[src/rtl/audio_mix_seq.sv]
// Register-controlled NCH-channel stereo mixer: snapshots a frame on sample_i,
// accumulates one channel per clock on a shared L/R multiplier pair, saturates.
module audio_mix_seq #(
  parameter int NCH = 4,
  parameter int W   = 16,
  parameter int GW  = 8,
  parameter int AW  = 4,
  parameter logic [GW-1:0] GAIN_RST = GW'(8'h20)
) (
  input  logic              clk,
  input  logic              reset,
  input  logic [NCH*W-1:0]  l_in,
  input  logic [NCH*W-1:0]  r_in,
  input  logic              sample_i,
  output logic [W-1:0]      l_out,
  output logic [W-1:0]      r_out,
  output logic              out_strobe,
  output logic              busy,
  input  logic [AW-1:0]     reg_addr,
  input  logic [7:0]        reg_wdata,
  input  logic              reg_we,
  output logic [7:0]        reg_rdata
);

  localparam int IW   = (NCH > 1) ? $clog2(NCH) : 1;
  localparam int PW   = W + GW + 1;
  localparam int ACCW = PW + $clog2(NCH);
  localparam logic [IW-1:0] LAST = IW'(NCH - 1);
  localparam logic signed [ACCW-1:0] SMAX = {{(ACCW-W+1){1'b0}}, {(W-1){1'b1}}};
  localparam logic signed [ACCW-1:0] SMIN = {{(ACCW-W+1){1'b1}}, {(W-1){1'b0}}};

  typedef enum logic [1:0] {IDLE, ACC, OUT} state_t;

  state_t                 state_q, state_d;
  logic [IW-1:0]          idx_q, idx_d;
  logic signed [ACCW-1:0] acc_l_q, acc_l_d, acc_r_q, acc_r_d;
  logic [NCH*W-1:0]       sl_q, sl_d, sr_q, sr_d;
  logic [GW-1:0]          sgl_q [NCH];
  logic [GW-1:0]          sgl_d [NCH];
  logic [GW-1:0]          sgr_q [NCH];
  logic [GW-1:0]          sgr_d [NCH];
  logic                   smute_q, smute_d;
  logic [GW-1:0]          gl_q [NCH];
  logic [GW-1:0]          gl_d [NCH];
  logic [GW-1:0]          gr_q [NCH];
  logic [GW-1:0]          gr_d [NCH];
  logic                   mute_q, mute_d;
  logic                   clipl_q, clipl_d, clipr_q, clipr_d, ovr_q, ovr_d;
  logic [W-1:0]           l_out_q, l_out_d, r_out_q, r_out_d;
  logic                   strobe_q, strobe_d;
  logic [7:0]             rdata_q, rdata_d;

  logic signed [PW-1:0]   samp_l, samp_r, gain_l, gain_r, prod_l, prod_r;
  logic [W:0]             sat_l, sat_r;

  // Returns {clipped, saturated value} of acc >>> (GW-1)
  function automatic logic [W:0] saturate(input logic signed [ACCW-1:0] acc);
    logic signed [ACCW-1:0] s;
    s = acc >>> (GW - 1);
    if (s > SMAX)      return {1'b1, 1'b0, {(W-1){1'b1}}};
    else if (s < SMIN) return {1'b1, 1'b1, {(W-1){1'b0}}};
    else               return {1'b0, s[W-1:0]};
  endfunction

  always_comb begin
    state_d  = state_q;
    idx_d    = idx_q;
    acc_l_d  = acc_l_q;
    acc_r_d  = acc_r_q;
    sl_d     = sl_q;
    sr_d     = sr_q;
    sgl_d    = sgl_q;
    sgr_d    = sgr_q;
    smute_d  = smute_q;
    gl_d     = gl_q;
    gr_d     = gr_q;
    mute_d   = mute_q;
    clipl_d  = clipl_q;
    clipr_d  = clipr_q;
    ovr_d    = ovr_q;
    l_out_d  = l_out_q;
    r_out_d  = r_out_q;
    strobe_d = 1'b0;
    rdata_d  = '0;

    samp_l = PW'($signed(sl_q[int'(idx_q)*W +: W]));
    samp_r = PW'($signed(sr_q[int'(idx_q)*W +: W]));
    gain_l = PW'({1'b0, sgl_q[idx_q]});
    gain_r = PW'({1'b0, sgr_q[idx_q]});
    prod_l = samp_l * gain_l;
    prod_r = samp_r * gain_r;
    sat_l  = saturate(acc_l_q);
    sat_r  = saturate(acc_r_q);

    if (reg_we) begin
      for (int unsigned c = 0; c < NCH; c++) begin
        if (reg_addr == AW'(c))       gl_d[c] = GW'(reg_wdata);
        if (reg_addr == AW'(NCH + c)) gr_d[c] = GW'(reg_wdata);
      end
      if (reg_addr == AW'(2 * NCH)) begin
        mute_d = reg_wdata[0];
        if (reg_wdata[1]) begin
          clipl_d = 1'b0;
          clipr_d = 1'b0;
          ovr_d   = 1'b0;
        end
      end
    end

    // FSM flag sets come after the CTRL clear so that a same-cycle set wins
    unique case (state_q)
      IDLE: begin
        if (sample_i) begin
          sl_d    = l_in;
          sr_d    = r_in;
          sgl_d   = gl_q;
          sgr_d   = gr_q;
          smute_d = mute_q;
          acc_l_d = '0;
          acc_r_d = '0;
          idx_d   = '0;
          state_d = ACC;
        end
      end
      ACC: begin
        acc_l_d = acc_l_q + ACCW'(prod_l);
        acc_r_d = acc_r_q + ACCW'(prod_r);
        if (idx_q == LAST) state_d = OUT;
        else               idx_d   = idx_q + 1'b1;
        if (sample_i) ovr_d = 1'b1;
      end
      OUT: begin
        l_out_d  = smute_q ? '0 : sat_l[W-1:0];
        r_out_d  = smute_q ? '0 : sat_r[W-1:0];
        if (sat_l[W]) clipl_d = 1'b1;
        if (sat_r[W]) clipr_d = 1'b1;
        strobe_d = 1'b1;
        state_d  = IDLE;
        if (sample_i) ovr_d = 1'b1;
      end
      default: state_d = IDLE;
    endcase

    for (int unsigned c = 0; c < NCH; c++) begin
      if (reg_addr == AW'(c))       rdata_d = 8'(gl_q[c]);
      if (reg_addr == AW'(NCH + c)) rdata_d = 8'(gr_q[c]);
    end
    if (reg_addr == AW'(2 * NCH)) rdata_d = {4'b0, ovr_q, clipr_q, clipl_q, mute_q};
  end

  always_ff @(posedge clk) begin
    if (reset) begin
      state_q  <= IDLE;
      idx_q    <= '0;
      acc_l_q  <= '0;
      acc_r_q  <= '0;
      sl_q     <= '0;
      sr_q     <= '0;
      sgl_q    <= '{default: '0};
      sgr_q    <= '{default: '0};
      smute_q  <= 1'b0;
      gl_q     <= '{default: GAIN_RST};
      gr_q     <= '{default: GAIN_RST};
      mute_q   <= 1'b0;
      clipl_q  <= 1'b0;
      clipr_q  <= 1'b0;
      ovr_q    <= 1'b0;
      l_out_q  <= '0;
      r_out_q  <= '0;
      strobe_q <= 1'b0;
      rdata_q  <= '0;
    end else begin
      state_q  <= state_d;
      idx_q    <= idx_d;
      acc_l_q  <= acc_l_d;
      acc_r_q  <= acc_r_d;
      sl_q     <= sl_d;
      sr_q     <= sr_d;
      sgl_q    <= sgl_d;
      sgr_q    <= sgr_d;
      smute_q  <= smute_d;
      gl_q     <= gl_d;
      gr_q     <= gr_d;
      mute_q   <= mute_d;
      clipl_q  <= clipl_d;
      clipr_q  <= clipr_d;
      ovr_q    <= ovr_d;
      l_out_q  <= l_out_d;
      r_out_q  <= r_out_d;
      strobe_q <= strobe_d;
      rdata_q  <= rdata_d;
    end
  end

  assign l_out      = l_out_q;
  assign r_out      = r_out_q;
  assign out_strobe = strobe_q;
  assign busy       = (state_q != IDLE);
  assign reg_rdata  = rdata_q;

endmodule

[config.mk]
export PLATFORM = ihp-sg13g2
export DESIGN_NAME = audio_mix_seq
export DESIGN_NICKNAME = d
export VERILOG_FILES = /design/src/rtl/audio_mix_seq.sv
export SDC_FILE = /design/constraint.sdc
export NUM_CORES = 2
export LEC_CHECK = 0
export BUFFER_PORTS_ARGS = -buffer_cell sg13g2_buf_2
export CORE_MARGIN = 20
export CORE_UTILIZATION = 40
export DETAILED_ROUTE_END_ITERATION = 8
export RECOVER_POWER = 25
export SLEW_MARGIN = 20
export SYNTH_ARGS = -nofsm -noshare
export SYNTH_HDL_FRONTEND = slang
export SYNTH_SLANG_ARGS = --single-unit
[constraint.sdc]
create_clock -name clk -period 4.6 [get_ports clk]
set_clock_uncertainty 0.15 [all_clocks]
set_input_delay 0 -clock clk [delete_from_list [all_inputs] [get_ports clk]]
set_output_delay 0 -clock clk [all_outputs]
set_load 0.005 [all_outputs]
[ihp-sg13g2_excerpts/config.mk]
# Some lines of ihp-sg13g2/config.mk
# The design's config.mk overrides what is set with ?=.
export DONT_USE_CELLS += \
sg13g2_lgcp_1 \
sg13g2_sighold \
sg13g2_slgcp_1 \
sg13g2_dfrbp_2
export IO_PLACER_V ?= Metal2
export IO_PLACER_H ?= Metal3
export CORE_MARGIN ?= 17.5
export PLACE_DENSITY ?= 0.65
export MIN_ROUTING_LAYER    ?= Metal2
export MAX_ROUTING_LAYER    ?= Metal5
[ihp-sg13g2_excerpts/tech.lef]
# Some lines of ihp-sg13g2/lef/sg13g2_tech.lef
LAYER Metal2
  TYPE ROUTING ;
  DIRECTION VERTICAL ;
  PITCH 0.48 ;
  WIDTH 0.20 ;
END Metal2
LAYER Metal3
  TYPE ROUTING ;
  DIRECTION HORIZONTAL ;
  PITCH 0.42 ;
  WIDTH 0.20 ;
END Metal3
LAYER Metal4
  TYPE ROUTING ;
  DIRECTION VERTICAL ;
  PITCH 0.48 ;
  WIDTH 0.20 ;
END Metal4
LAYER Metal5
  TYPE ROUTING ;
  DIRECTION HORIZONTAL ;
  PITCH 0.42 ;
  WIDTH 0.20 ;
END Metal5
# Some lines of ihp-sg13g2/lef/sg13g2_stdcell.lef
SITE CoreSite
  CLASS CORE ;
  SIZE 0.48 BY 3.78 ;
END CoreSite
[ihp-sg13g2_excerpts/setRC.tcl]
# Some lines of ihp-sg13g2/setRC.tcl
# kohm/um and pF/um, for estimates until the routed wires are extracted.
set_layer_rc -layer Metal2 -resistance 2.53519E-03 -capacitance 1.69121E-04
set_layer_rc -layer Metal3 -resistance 1.54329E-03 -capacitance 1.82832E-04
set_layer_rc -layer Metal4 -resistance 6.31424E-04 -capacitance 1.66454E-04
set_layer_rc -layer Metal5 -resistance 6.84051E-04 -capacitance 8.57431E-05
set_wire_rc -signal -resistance 2.07259E-03 -capacitance 1.73072E-04
set_wire_rc -clock -resistance 2.48603E-03 -capacitance 1.44812E-04
[ihp-sg13g2_excerpts/cells.lib]
/* An excerpt, not the whole library; the values are those that the flow read. Cells: for some kinds
   of gate, the type with the most instances after synthesis. It also covers part of the worst setup
   path after synthesis. Some of that path's arcs have their delay table, with only the index points
   near the path's slews and loads. Where several tables fit an arc's edges, the slowest sets its
   delay; tables that set no delay on this path are left out. Everything else is left out. */
/* ihp-sg13g2/lib/sg13g2_stdcell_typ_1p20V_25C.lib */
library (sg13g2_stdcell_typ_1p20V_25C) {
  delay_model : table_lookup;
  capacitive_load_unit (1,pf);
  leakage_power_unit : "1pW";
  time_unit : "1ns";
  voltage_unit : "1V";
  nom_temperature : 25;
  nom_voltage : 1.2;
  operating_conditions (sg13g2_stdcell_typ_1p20V_25C) {
    process : 1;
    temperature : 25;
    voltage : 1.2;
  }
  lu_table_template (TIMING_DELAY_7x7ds1) {
    variable_1 : input_net_transition;
    variable_2 : total_output_net_capacitance;
  }
  cell (sg13g2_a21oi_1) {
    area : 9.072;
    cell_leakage_power : 114.477;
    pin (Y) {
      direction : "output";
      function : "!((A1*A2)+B1)";
    }
    pin (A1) {
      direction : "input";
      capacitance : 0.00301392;
    }
    pin (A2) {
      direction : "input";
      capacitance : 0.00304949;
    }
    pin (B1) {
      direction : "input";
      capacitance : 0.00287829;
    }
  }
  cell (sg13g2_a21oi_2) {
    area : 14.5152;
    pin (Y) {
      direction : "output";
      function : "!((A1*A2)+B1)";
      timing () {
        related_pin : "A1";
        timing_sense : negative_unate;
        timing_type : combinational;
        cell_rise (TIMING_DELAY_7x7ds1) {
          index_1 ("0.0186, 0.0966");
          index_2 ("0.001, 0.0468");
          values ( \
            "0.0426892, 0.17852", \
            "0.0672979, 0.210893" \
          );
        }
      }
    }
    pin (A1) {
      direction : "input";
      capacitance : 0.00581304;
    }
    pin (A2) {
      direction : "input";
      capacitance : 0.00608028;
    }
    pin (B1) {
      direction : "input";
      capacitance : 0.00564011;
    }
  }
  cell (sg13g2_buf_1) {
    area : 7.2576;
    cell_leakage_power : 110.317;
    pin (X) {
      direction : "output";
      function : "A";
      timing () {
        related_pin : "A";
        timing_sense : positive_unate;
        timing_type : combinational;
        cell_rise (TIMING_DELAY_7x7ds1) {
          index_1 ("0.0186, 0.0966");
          index_2 ("0.001, 0.0234");
          values ( \
            "0.0497009, 0.115315", \
            "0.0829743, 0.149228" \
          );
        }
      }
    }
    pin (A) {
      direction : "input";
      capacitance : 0.00226339;
    }
  }
  cell (sg13g2_dfrbpq_1) {
    area : 48.9888;
    cell_leakage_power : 510.516;
    pin (Q) {
      direction : "output";
      function : "IQ";
      timing () {
        related_pin : "CLK";
        timing_sense : non_unate;
        timing_type : rising_edge;
        cell_rise (TIMING_DELAY_7x7ds1) {
          index_1 ("0.0186, 0.0966, 0.174");
          index_2 ("0.001, 0.0234");
          values ( \
            "0.156312, 0.221556", \
            "0.193883, 0.259702", \
            "0.219552, 0.28525" \
          );
        }
      }
    }
    pin (CLK) {
      direction : "input";
      capacitance : 0.00276968;
    }
    pin (D) {
      direction : "input";
      capacitance : 0.00141962;
    }
    pin (RESET_B) {
      direction : "input";
      capacitance : 0.00508666;
    }
    ff (IQ,IQN) {
      clear : "RESET_B'";
      clocked_on : "CLK";
      next_state : "D";
    }
  }
  cell (sg13g2_mux4_1) {
    area : 38.1024;
    pin (X) {
      direction : "output";
      function : "(A0*(!S0*!S1))+(A1*(S0*!S1))+(A2*(!S0*S1))+(A3*(S0*S1))";
      timing () {
        related_pin : "S0";
        timing_sense : negative_unate;
        timing_type : combinational;
        when : "(A2 * !A3 * S1)";
        cell_fall (TIMING_DELAY_7x7ds1) {
          index_1 ("0.0186, 0.0966, 0.174");
          index_2 ("0.001, 0.0234");
          values ( \
            "0.194835, 0.275779", \
            "0.234428, 0.315231", \
            "0.259685, 0.3404" \
          );
        }
      }
    }
    pin (A0) {
      direction : "input";
      capacitance : 0.0027824;
    }
    pin (A1) {
      direction : "input";
      capacitance : 0.00275974;
    }
    pin (A2) {
      direction : "input";
      capacitance : 0.00278105;
    }
    pin (A3) {
      direction : "input";
      capacitance : 0.00284281;
    }
    pin (S0) {
      direction : "input";
      capacitance : 0.00824878;
    }
    pin (S1) {
      direction : "input";
      capacitance : 0.00501805;
    }
  }
  cell (sg13g2_nand2_1) {
    area : 7.2576;
    cell_leakage_power : 81.2456;
    pin (Y) {
      direction : "output";
      function : "!(A*B)";
    }
    pin (A) {
      direction : "input";
      capacitance : 0.00288593;
    }
    pin (B) {
      direction : "input";
      capacitance : 0.00297812;
    }
  }
  cell (sg13g2_nand4_1) {
    area : 10.8864;
    pin (Y) {
      direction : "output";
      function : "!(A*B*C*D)";
      timing () {
        related_pin : "C";
        timing_sense : negative_unate;
        timing_type : combinational;
        cell_rise (TIMING_DELAY_7x7ds1) {
          index_1 ("0.0186, 0.0966");
          index_2 ("0.001, 0.0234, 0.039");
          values ( \
            "0.0334166, 0.0978735, 0.141451", \
            "0.06469, 0.141592, 0.186053" \
          );
        }
      }
    }
    pin (A) {
      direction : "input";
      capacitance : 0.00287103;
    }
    pin (B) {
      direction : "input";
      capacitance : 0.00301034;
    }
    pin (C) {
      direction : "input";
      capacitance : 0.00302907;
    }
    pin (D) {
      direction : "input";
      capacitance : 0.00299934;
    }
  }
  cell (sg13g2_xnor2_1) {
    area : 14.5152;
    cell_leakage_power : 194.767;
    pin (Y) {
      direction : "output";
      function : "!(A^B)";
      timing () {
        related_pin : "B";
        timing_sense : positive_unate;
        timing_type : combinational;
        when : "A";
        cell_rise (TIMING_DELAY_7x7ds1) {
          index_1 ("0.0186, 0.0966");
          index_2 ("0.001, 0.0234, 0.039");
          values ( \
            "0.0680719, 0.134896, 0.177704", \
            "0.100331, 0.168662, 0.211868" \
          );
        }
      }
      timing () {
        related_pin : "B";
        timing_sense : non_unate;
        timing_type : combinational;
        cell_rise (TIMING_DELAY_7x7ds1) {
          index_1 ("0.0186, 0.0966");
          index_2 ("0.001, 0.0234");
          values ( \
            "0.04714, 0.18021", \
            "0.0754391, 0.216223" \
          );
        }
      }
    }
    pin (A) {
      direction : "input";
      capacitance : 0.00562179;
    }
    pin (B) {
      direction : "input";
      capacitance : 0.00508831;
    }
  }
}
## Yosys cells after proc, flatten, opt, wreduce, memory -nomap -nowiden

Cells that the tools add are included.

- Memories: 0
- Register bits after elaboration: 360
- Memory bits (read-only): 0
- Bits in writable memories: 0
- Output and inout port bits: 42
- Bits in latches: 0
- Logic and storage cells: 124

- Reduce and logical (&&, ||, !) cells: 19
- Shifts and indexed selects: 2
- Muxes and demuxes: 46
- $mul: 2
- Divide/modulo/power cells: 0
- Add/sub/neg operators: 3
- Bitwise operators: 1
- Eq/ne operators: 14
- Magnitude comparators: 5

Operator list:

| operator | number |
|---|---|
| indexed part select 64 x 7 -> 16 bit | 2 |
| one-hot mux 27 bit (2 select lines) | 2 |
| two-way mux 8 bit | 12 |
| two-way mux 17 bit | 4 |
| adder 27 x 25 -> 27 bit | 2 |
| multiplier 16 x 9 -> 25 bit | 2 |
| > comparator 20 x 16 -> 1 bit, second input constant | 2 |
| < comparator 20 x 16 -> 1 bit, second input constant | 2 |
| binary-select mux 8 bit (select 2 bit) | 2 |
| two-way mux 16 bit | 2 |
| two-way mux 27 bit | 1 |
| AND reduction 2 bit | 12 |
| equality test 4 x 3 -> 1 bit, second input constant | 4 |
| two-way mux 1 bit | 16 |
| equality test 4 x 2 -> 1 bit, second input constant | 2 |
| two-way mux 2 bit | 4 |
| one-hot mux 2 bit (2 select lines) | 2 |
| != test 2 bit, second input constant | 3 |
| equality test 2 bit, second input constant | 2 |
| equality test 4 x 1 -> 1 bit, second input constant | 1 |
| equality test 4 bit, second input constant | 1 |
| zero test 4 bit | 1 |
| two-way mux 4 bit | 1 |
| nonzero test 2 bit | 2 |
| other kinds (7) | 8 |

## Depth between registers and ports, before layout

- Depth in word-level cells: 10
- Depth in mapped cells: 42
- Mapped depth without buffers: 30

## Worst setup path after synthesis

Ideal clock, no wire load.

- Kind: register -> register
- Start point: reg idx_q[0]
- End point: reg acc_l_q[26]
- Clock period less this slack: 5006 ps
- Setup slack: -406 ps
- Required time: 4326 ps
- Setup time: 124 ps
- Arrival time: 4731 ps
- Stages on the path, launching flop included: 42
- Path through: dfrbpq_1 buf_16 buf_16 mux4_1 buf_4 buf_16 buf_16 nand2_1 xnor2_1 xnor2_1 xor2_1 buf_1 a21oi_1 a221oi_1 xnor2_1 xnor2_1 xnor2_1 buf_4 (+6 left out) a21o_1 buf_8 nor4_1 nor4_2 a221oi_1 buf_4 o21ai_1 o21ai_1 a21o_2 nand3_1 a21oi_2 o21ai_1 buf_4 nand3b_1 nand4_1 xor2_1 mux2_2 a21oi_2

- Longest elaborated chain between the ends: 7
- Elaborated cells between the ends (all ways): 8

Ends and longest elaborated chain:

| what | line | RTL |
|---|---|---|
| from (decl) | 35 | `logic [IW-1:0] idx_q, idx_d;` |
| from (signal assigned) | 174 | `idx_q <= idx_d;` |
| parallel branches: the longest is 4 deep, another holds indexed part select 64 x 7 -> 16 bit | - |  |
| multiplier 16 x 9 -> 25 bit (*) | 90 | `prod_l = samp_l * gain_l;` |
| adder 27 x 25 -> 27 bit (*) | 126 | `acc_l_d = acc_l_q + ACCW'(prod_l);` |
| one-hot mux 27 bit (2 select lines) (*) | 111 | `unique case (state_q)` |
| to (signal assigned) | 175 | `acc_l_q <= acc_l_d;` |
| to (decl) | 36 | `logic signed [ACCW-1:0] acc_l_q, acc_l_d, acc_r_q, acc_r_d;` |

Every way passes the cells marked *. The select of a mux whose other input is x is not followed.
A chain may end at the register's enable or synchronous reset.

## Worst setup path after layout

Same ends and word-level chain as after synthesis.

## Cells and area after synthesis, for the excerpt's cell types

Instances and area:

| library cell | number | area of all instances (um2) |
|---|---|---|
| nand2_1 | 946 | 6865.7 |
| a21oi_1 | 489 | 4436.2 |
| buf_1 | 386 | 2801.4 |
| xnor2_1 | 368 | 5341.6 |
| dfrbpq_1 | 360 | 17636.0 |
| mux4_1 | 53 | 2019.4 |
| nand4_1 | 44 | 479.0 |
| a21oi_2 | 6 | 87.1 |
| types not in the excerpt (33) | 1809 | 18777.6 |
| total | 4461 | 58444.1 |

## Cell delays on the worst setup path before layout

Ideal clock, no wire load.

- Kind: register -> register
- Launch clock arrival: 0.0000 ns

Arcs:

| library cell | timing arc | transitions | input transition (ns) | load capacitance (pF) | cell delay (ns) |
|---|---|---|---|---|---|
| dfrbpq_1 | CLK to Q | rise to rise | 0.0000 | 0.0173 | 0.1948 |
| buf_16 | A to X | rise to rise | 0.0798 | 0.0665 | 0.0987 |
| buf_16 | A to X | rise to rise | 0.0329 | 0.1058 | 0.0837 |
| mux4_1 | S0 to X | rise to fall | 0.0405 | 0.0036 | 0.2151 |
| buf_4 | A to X | fall to fall | 0.0402 | 0.0227 | 0.0879 |
| buf_16 | A to X | fall to fall | 0.0328 | 0.0429 | 0.0774 |
| buf_16 | A to X | fall to fall | 0.0244 | 0.0429 | 0.0734 |
| nand2_1 | A to Y | fall to rise | 0.0242 | 0.0051 | 0.0363 |
| xnor2_1 | B to Y | rise to rise | 0.0358 | 0.0051 | 0.0875 |
| xnor2_1 | B to Y | rise to rise | 0.0756 | 0.0122 | 0.1372 |
| xor2_1 | A to X | rise to rise | 0.1349 | 0.0023 | 0.1287 |
| buf_1 | A to X | rise to rise | 0.0568 | 0.0192 | 0.1194 |
| (+18 left out) | - | - | - | - | - |
| o21ai_1 | A1 to Y | rise to fall | 0.0425 | 0.0060 | 0.0764 |
| o21ai_1 | A2 to Y | fall to rise | 0.0569 | 0.0060 | 0.1090 |
| a21o_2 | A2 to X | rise to rise | 0.1000 | 0.0090 | 0.1389 |
| nand3_1 | B to Y | rise to fall | 0.0378 | 0.0060 | 0.0903 |
| a21oi_2 | A2 to Y | fall to rise | 0.0940 | 0.0092 | 0.1026 |
| o21ai_1 | A2 to Y | rise to fall | 0.0696 | 0.0036 | 0.0661 |
| buf_4 | A to X | fall to fall | 0.0469 | 0.0179 | 0.0878 |
| nand3b_1 | A_N to Y | fall to fall | 0.0296 | 0.0029 | 0.0924 |
| nand4_1 | C to Y | fall to rise | 0.0585 | 0.0058 | 0.0646 |
| xor2_1 | A to X | rise to rise | 0.0552 | 0.0051 | 0.1135 |
| mux2_2 | S to X | rise to fall | 0.0755 | 0.0059 | 0.1927 |
| a21oi_2 | A1 to Y | fall to rise | 0.0412 | 0.0014 | 0.0510 |

- Arrival time: 4.7312 ns
- Required time: 4.3256 ns
- Setup slack: -0.4056 ns

==> metrics.md <==
| Metric | Value |
|---|---|
| Status | `finished with violations` |
| Failing checks | `setup timing` |
| Routed vias | `33.5k` |
| Crit-path leading delay family | `compound AO/OA/AOI/OAI gates` |
| Layout cell share with drive strength beyond 1 | `under 10%` |
| Post-layout util | `about half` |
| Largest area contributor in the netlist | `dfrbpq_1` |
| Top cells by area, synth | `dfrbpq_1, nand2_1, xnor2_1, a21oi_1, o21ai_1` |
| Post-DRT Antenna Nets | `0` |
| Starting Density | `40.5%` |
| Via/cell ratio | `approximately 5.6` |
| Peak supply drop | `5.98 mV` |
| Cell at the slowest stage of the critical path | `mux4_1` |
| PwrDens | `112 nW/um2` |
| Sw power | `1540 uW` |
| Top FF cell, synth | `dfrbpq_1` |
| Worst r2r src | `idx_q[0]` |
| Final GP Congestion | `0.514` |
| CTS clk-pin slew, worst paths | `approximately 0.02 ns` |
| Max-slew headroom | `71.4%` |
| Non-Filler Instances | `5962` |
| Cell area after synthesis | `58400 um2` |
| WP data required | `roughly 4.6 ns` |
| GRT Total Usage | `around 9.6%` |
| WS Path Type | `reg2reg` |
| Worst setup EP type | `flop` |
| Total gr overflow | `0` |
| Pin count of the biggest net entering global routing | `9` |
| Num rows | `100` |
| Max Root-Sink Buffers | `3` |
| Clock power frac | `between 30% and 40%` |
| RSZ-0062 raised after global routing | `true` |
| Max Clock Freq | `~190 MHz` |
| CP startpoint kind | `flop` |
| Reg2Reg Setup Slack | `-0.65 ns` |
| Worst-margin pin slew | `0.718 ns` |
| Vias in the first global route | `32.8k` |
| Slowest Stage Delay on Critical Path | `about 0.27 ns` |
| Post-Syn Area per Cell | `13.1 um2` |
| IO Port Bufs | `185` |
| First-pass GRT wire length | `211000 um` |
| Reg2Reg Depth | `37` |
| Pint | `6580 uW` |
| Fin crit period | `roughly 5.3 ns` |
| Hold path cells | `4` |
| CTS root buf | `buf_16` |
| R2R Path End | `acc_l_q[26]` |
| # clock sinks | `360` |
| Fin Hold WS | `between 0.1 and 0.15 ns` |
| CTS tree | `done` |
| Final worst slack | `-0.653 ns` |
| # setup viols final | `11` |
| Core Area | `144000 um2` |
| Initial DRC count | `about 2k` |
| CTS Buf Count | `55` |
| # IOs | `approximately 190` |
| Worst-skew pair later-pin latency | `0.30 ns` |
| 1st-pass router iterations | `5` |
| Seq cells post-synth | `360` |
| DP Area | `between 60000 and 70000 um2` |
| Post-Layout Inst Area | `72800 um2` |
| Hold Fails Final Rpt | `0` |
| CP max FO | `5` |
| Min-delay worst type | `in2reg` |
| Sequential Area | `between 15000 and 20000 um2` |
| Routed WL per cell | `22.6 um` |
| Antenna violations before repair | `2` |
| Hold wc startpoint | `l_in[26]` |
| WP data arrival | `between 5 and 6 ns` |
| Tap Cells | `0` |
| Synth top area share | `30.2%` |
| # Max-Cap Violations | `0` |
| Final net count | `6103` |
| YS warnings | `1` |
| Yosys cell types | `41` |
| Hold Path End | `sl_q[26]` |
| Static Leak | `4.84 uW` |
| Final period util | `114%` |
| Die span in x | `422 um` |
| Sequential Power Share | `a little over half` |
| Final wirelength | `between 100000 and 150000 um` |
| Max-slew violations | `0` |
| Die height | `422 um` |
| # DRC | `0` |
| Syn-to-layout area delta | `24.5%` |
| Combinational group share of total power | `11.3%` |
| Fill cells | `about 8.6k` |
| Post-DP HPWL | `108000 um` |
| Post-synthesis sequential area ratio | `30.2%` |
| Buf/Inv on CP | `7` |
| Switching share of total power | `18.9%` |
| Full die area | `178000 um2` |
| Max-fanout violation count | `0` |
| # H-tree levels | `3` |
| Cells after synthesis | `4461` |
| Placed cells | `5693` |
| Area occupied by multi-input gates | `35000 um2` |
| Diode count | `0` |
how the worst max path moves through the flow:
stage | from | end | slack [ns] | cells past startpoint
after CTS | idx_q[0] | acc_l_q[26] | -0.53 | 35
after detailed placement | idx_q[0] | acc_l_q[26] | -0.59 | 32
after global placement | idx_q[0] | acc_l_q[26] | -0.49 | 33
after floorplan | idx_q[0] | acc_l_q[26] | -0.27 | 41
final | idx_q[0] | acc_l_q[26] | -0.65 | 37
after global routing | idx_q[0] | acc_l_q[25] | -1.06 | 37
timing repair:
item	in CTS	in global routing
endpoints found under the setup margin	13	21
hold buffers	145	0
pin swaps	33	42
setup buffers	66	23
hold endpoints to repair	221	0
gates resized for setup	13	21
logic make-up (layout without fill, tap and decap cells):
group / count (synthesis) / after routing / share of synthesized area [%]
flops: 360 / 360 / 30.2
mux: 87 / 87 / 4.51
simple gates: 1787 / 1787 / 24.6
xor+xnor: 486 / 486 / 12.1
compound gates: 1107 / 1107 / 18.6
buf+inv: 633 / 1775 / 10.1
other cells: 1 / 360 / 0.0124
per-layer routing:
layer	global-route usage [%]	vias up	routed length, um
Metal3	14.6	873	56200
Metal1	-	17748	-
Metal5	0	-	44
Metal4	0.304	12	6000
Metal2	24.7	14838	72400
synthesized netlist by cell type (56+ instances only):
master	instances
nand2_1	946
a21oi_1	489
buf_1	386
xnor2_1	368
dfrbpq_1	360
o21ai_1	356
nor2_1	300
a22oi_1	133
xor2_1	118
and2_1	102
inv_1	102
nand2b_1	91
a21o_1	75
nor3_1	63
nor2b_1	61
buf_2	56
power by group through the flow:
| stage | clock network, uW | logic [uW] | registers [uW] |
|---|---|---|---|
| 4_1_cts | 2840 | 903 | 4380 |
| 6_report | 2820 | 917 | 4380 |
| 2_1_floorplan | 0 | 556 | 4390 |
| 3_3_place_gp | 0 | 808 | 4410 |
| 5_1_grt | 2950 | 1000 | 4380 |
| 3_5_place_dp | 0 | 820 | 4410 |
registers in the layout (all words and copies together) (netlist names), 16 cells and up:
signal and count:
sgl_q 32, gl_q 32, acc_r_q 27, gr_q 32
r_out 16, sgr_q 32, l_out 16, sr_q 64
sl_q 64, acc_l_q 27
through the flow:
| step | setup TNS (ns) | setup slack, ns | total power [uW] |
|---|---|---|---|
| floorplan | -0.434 | -0.268 | 4950 |
| global placement | -2.37 | -0.487 | 5220 |
| CTS | -4.45 | -0.525 | 8120 |
| finish | -3.25 | -0.653 | 8120 |
| detailed placement | -3.44 | -0.591 | 5230 |
| global route | -10.12 | -1.06 | 8340 |
placed cells by master (no fill, tap or decap), types with 51 or more instances in the layout:
master,Yosys,routed
xnor2_1,368,368
xor2_1,118,118
a21oi_1,489,482
buf_2,56,218
inv_1,102,103
a21o_1,75,73
tiehi,1,360
dlygate4sd3_1,0,145
buf_1,386,1190
nand2b_1,91,91
nor2_1,300,297
dfrbpq_1,360,358
buf_16,14,57
mux4_1,53,53
nand2_1,946,940
buf_8,34,51
and2_1,102,102
a22oi_1,133,133
nor2b_1,61,61
nor3_1,63,63
o21ai_1,356,356
worst reg2reg max path, delay by kind of cell, from the launching register on:
family	cells	stage delay [ns]
xor+xnor	7	1.00
compound gates	13	1.69
flops	1	0.22
buf+inv	7	0.79
mux	2	0.47
simple gates	8	0.81
area by class of cell:
class,count,share of cell area [%]
repair buffers,1613,19.7
tie cells,360,3.59
multi-input cells,3467,48.1
clock inverters,2,0.0224
inverters,102,0.763
flip-flops and latches,360,24.2
clock buffers,58,3.59
Power figures use the tool's default switching activity.
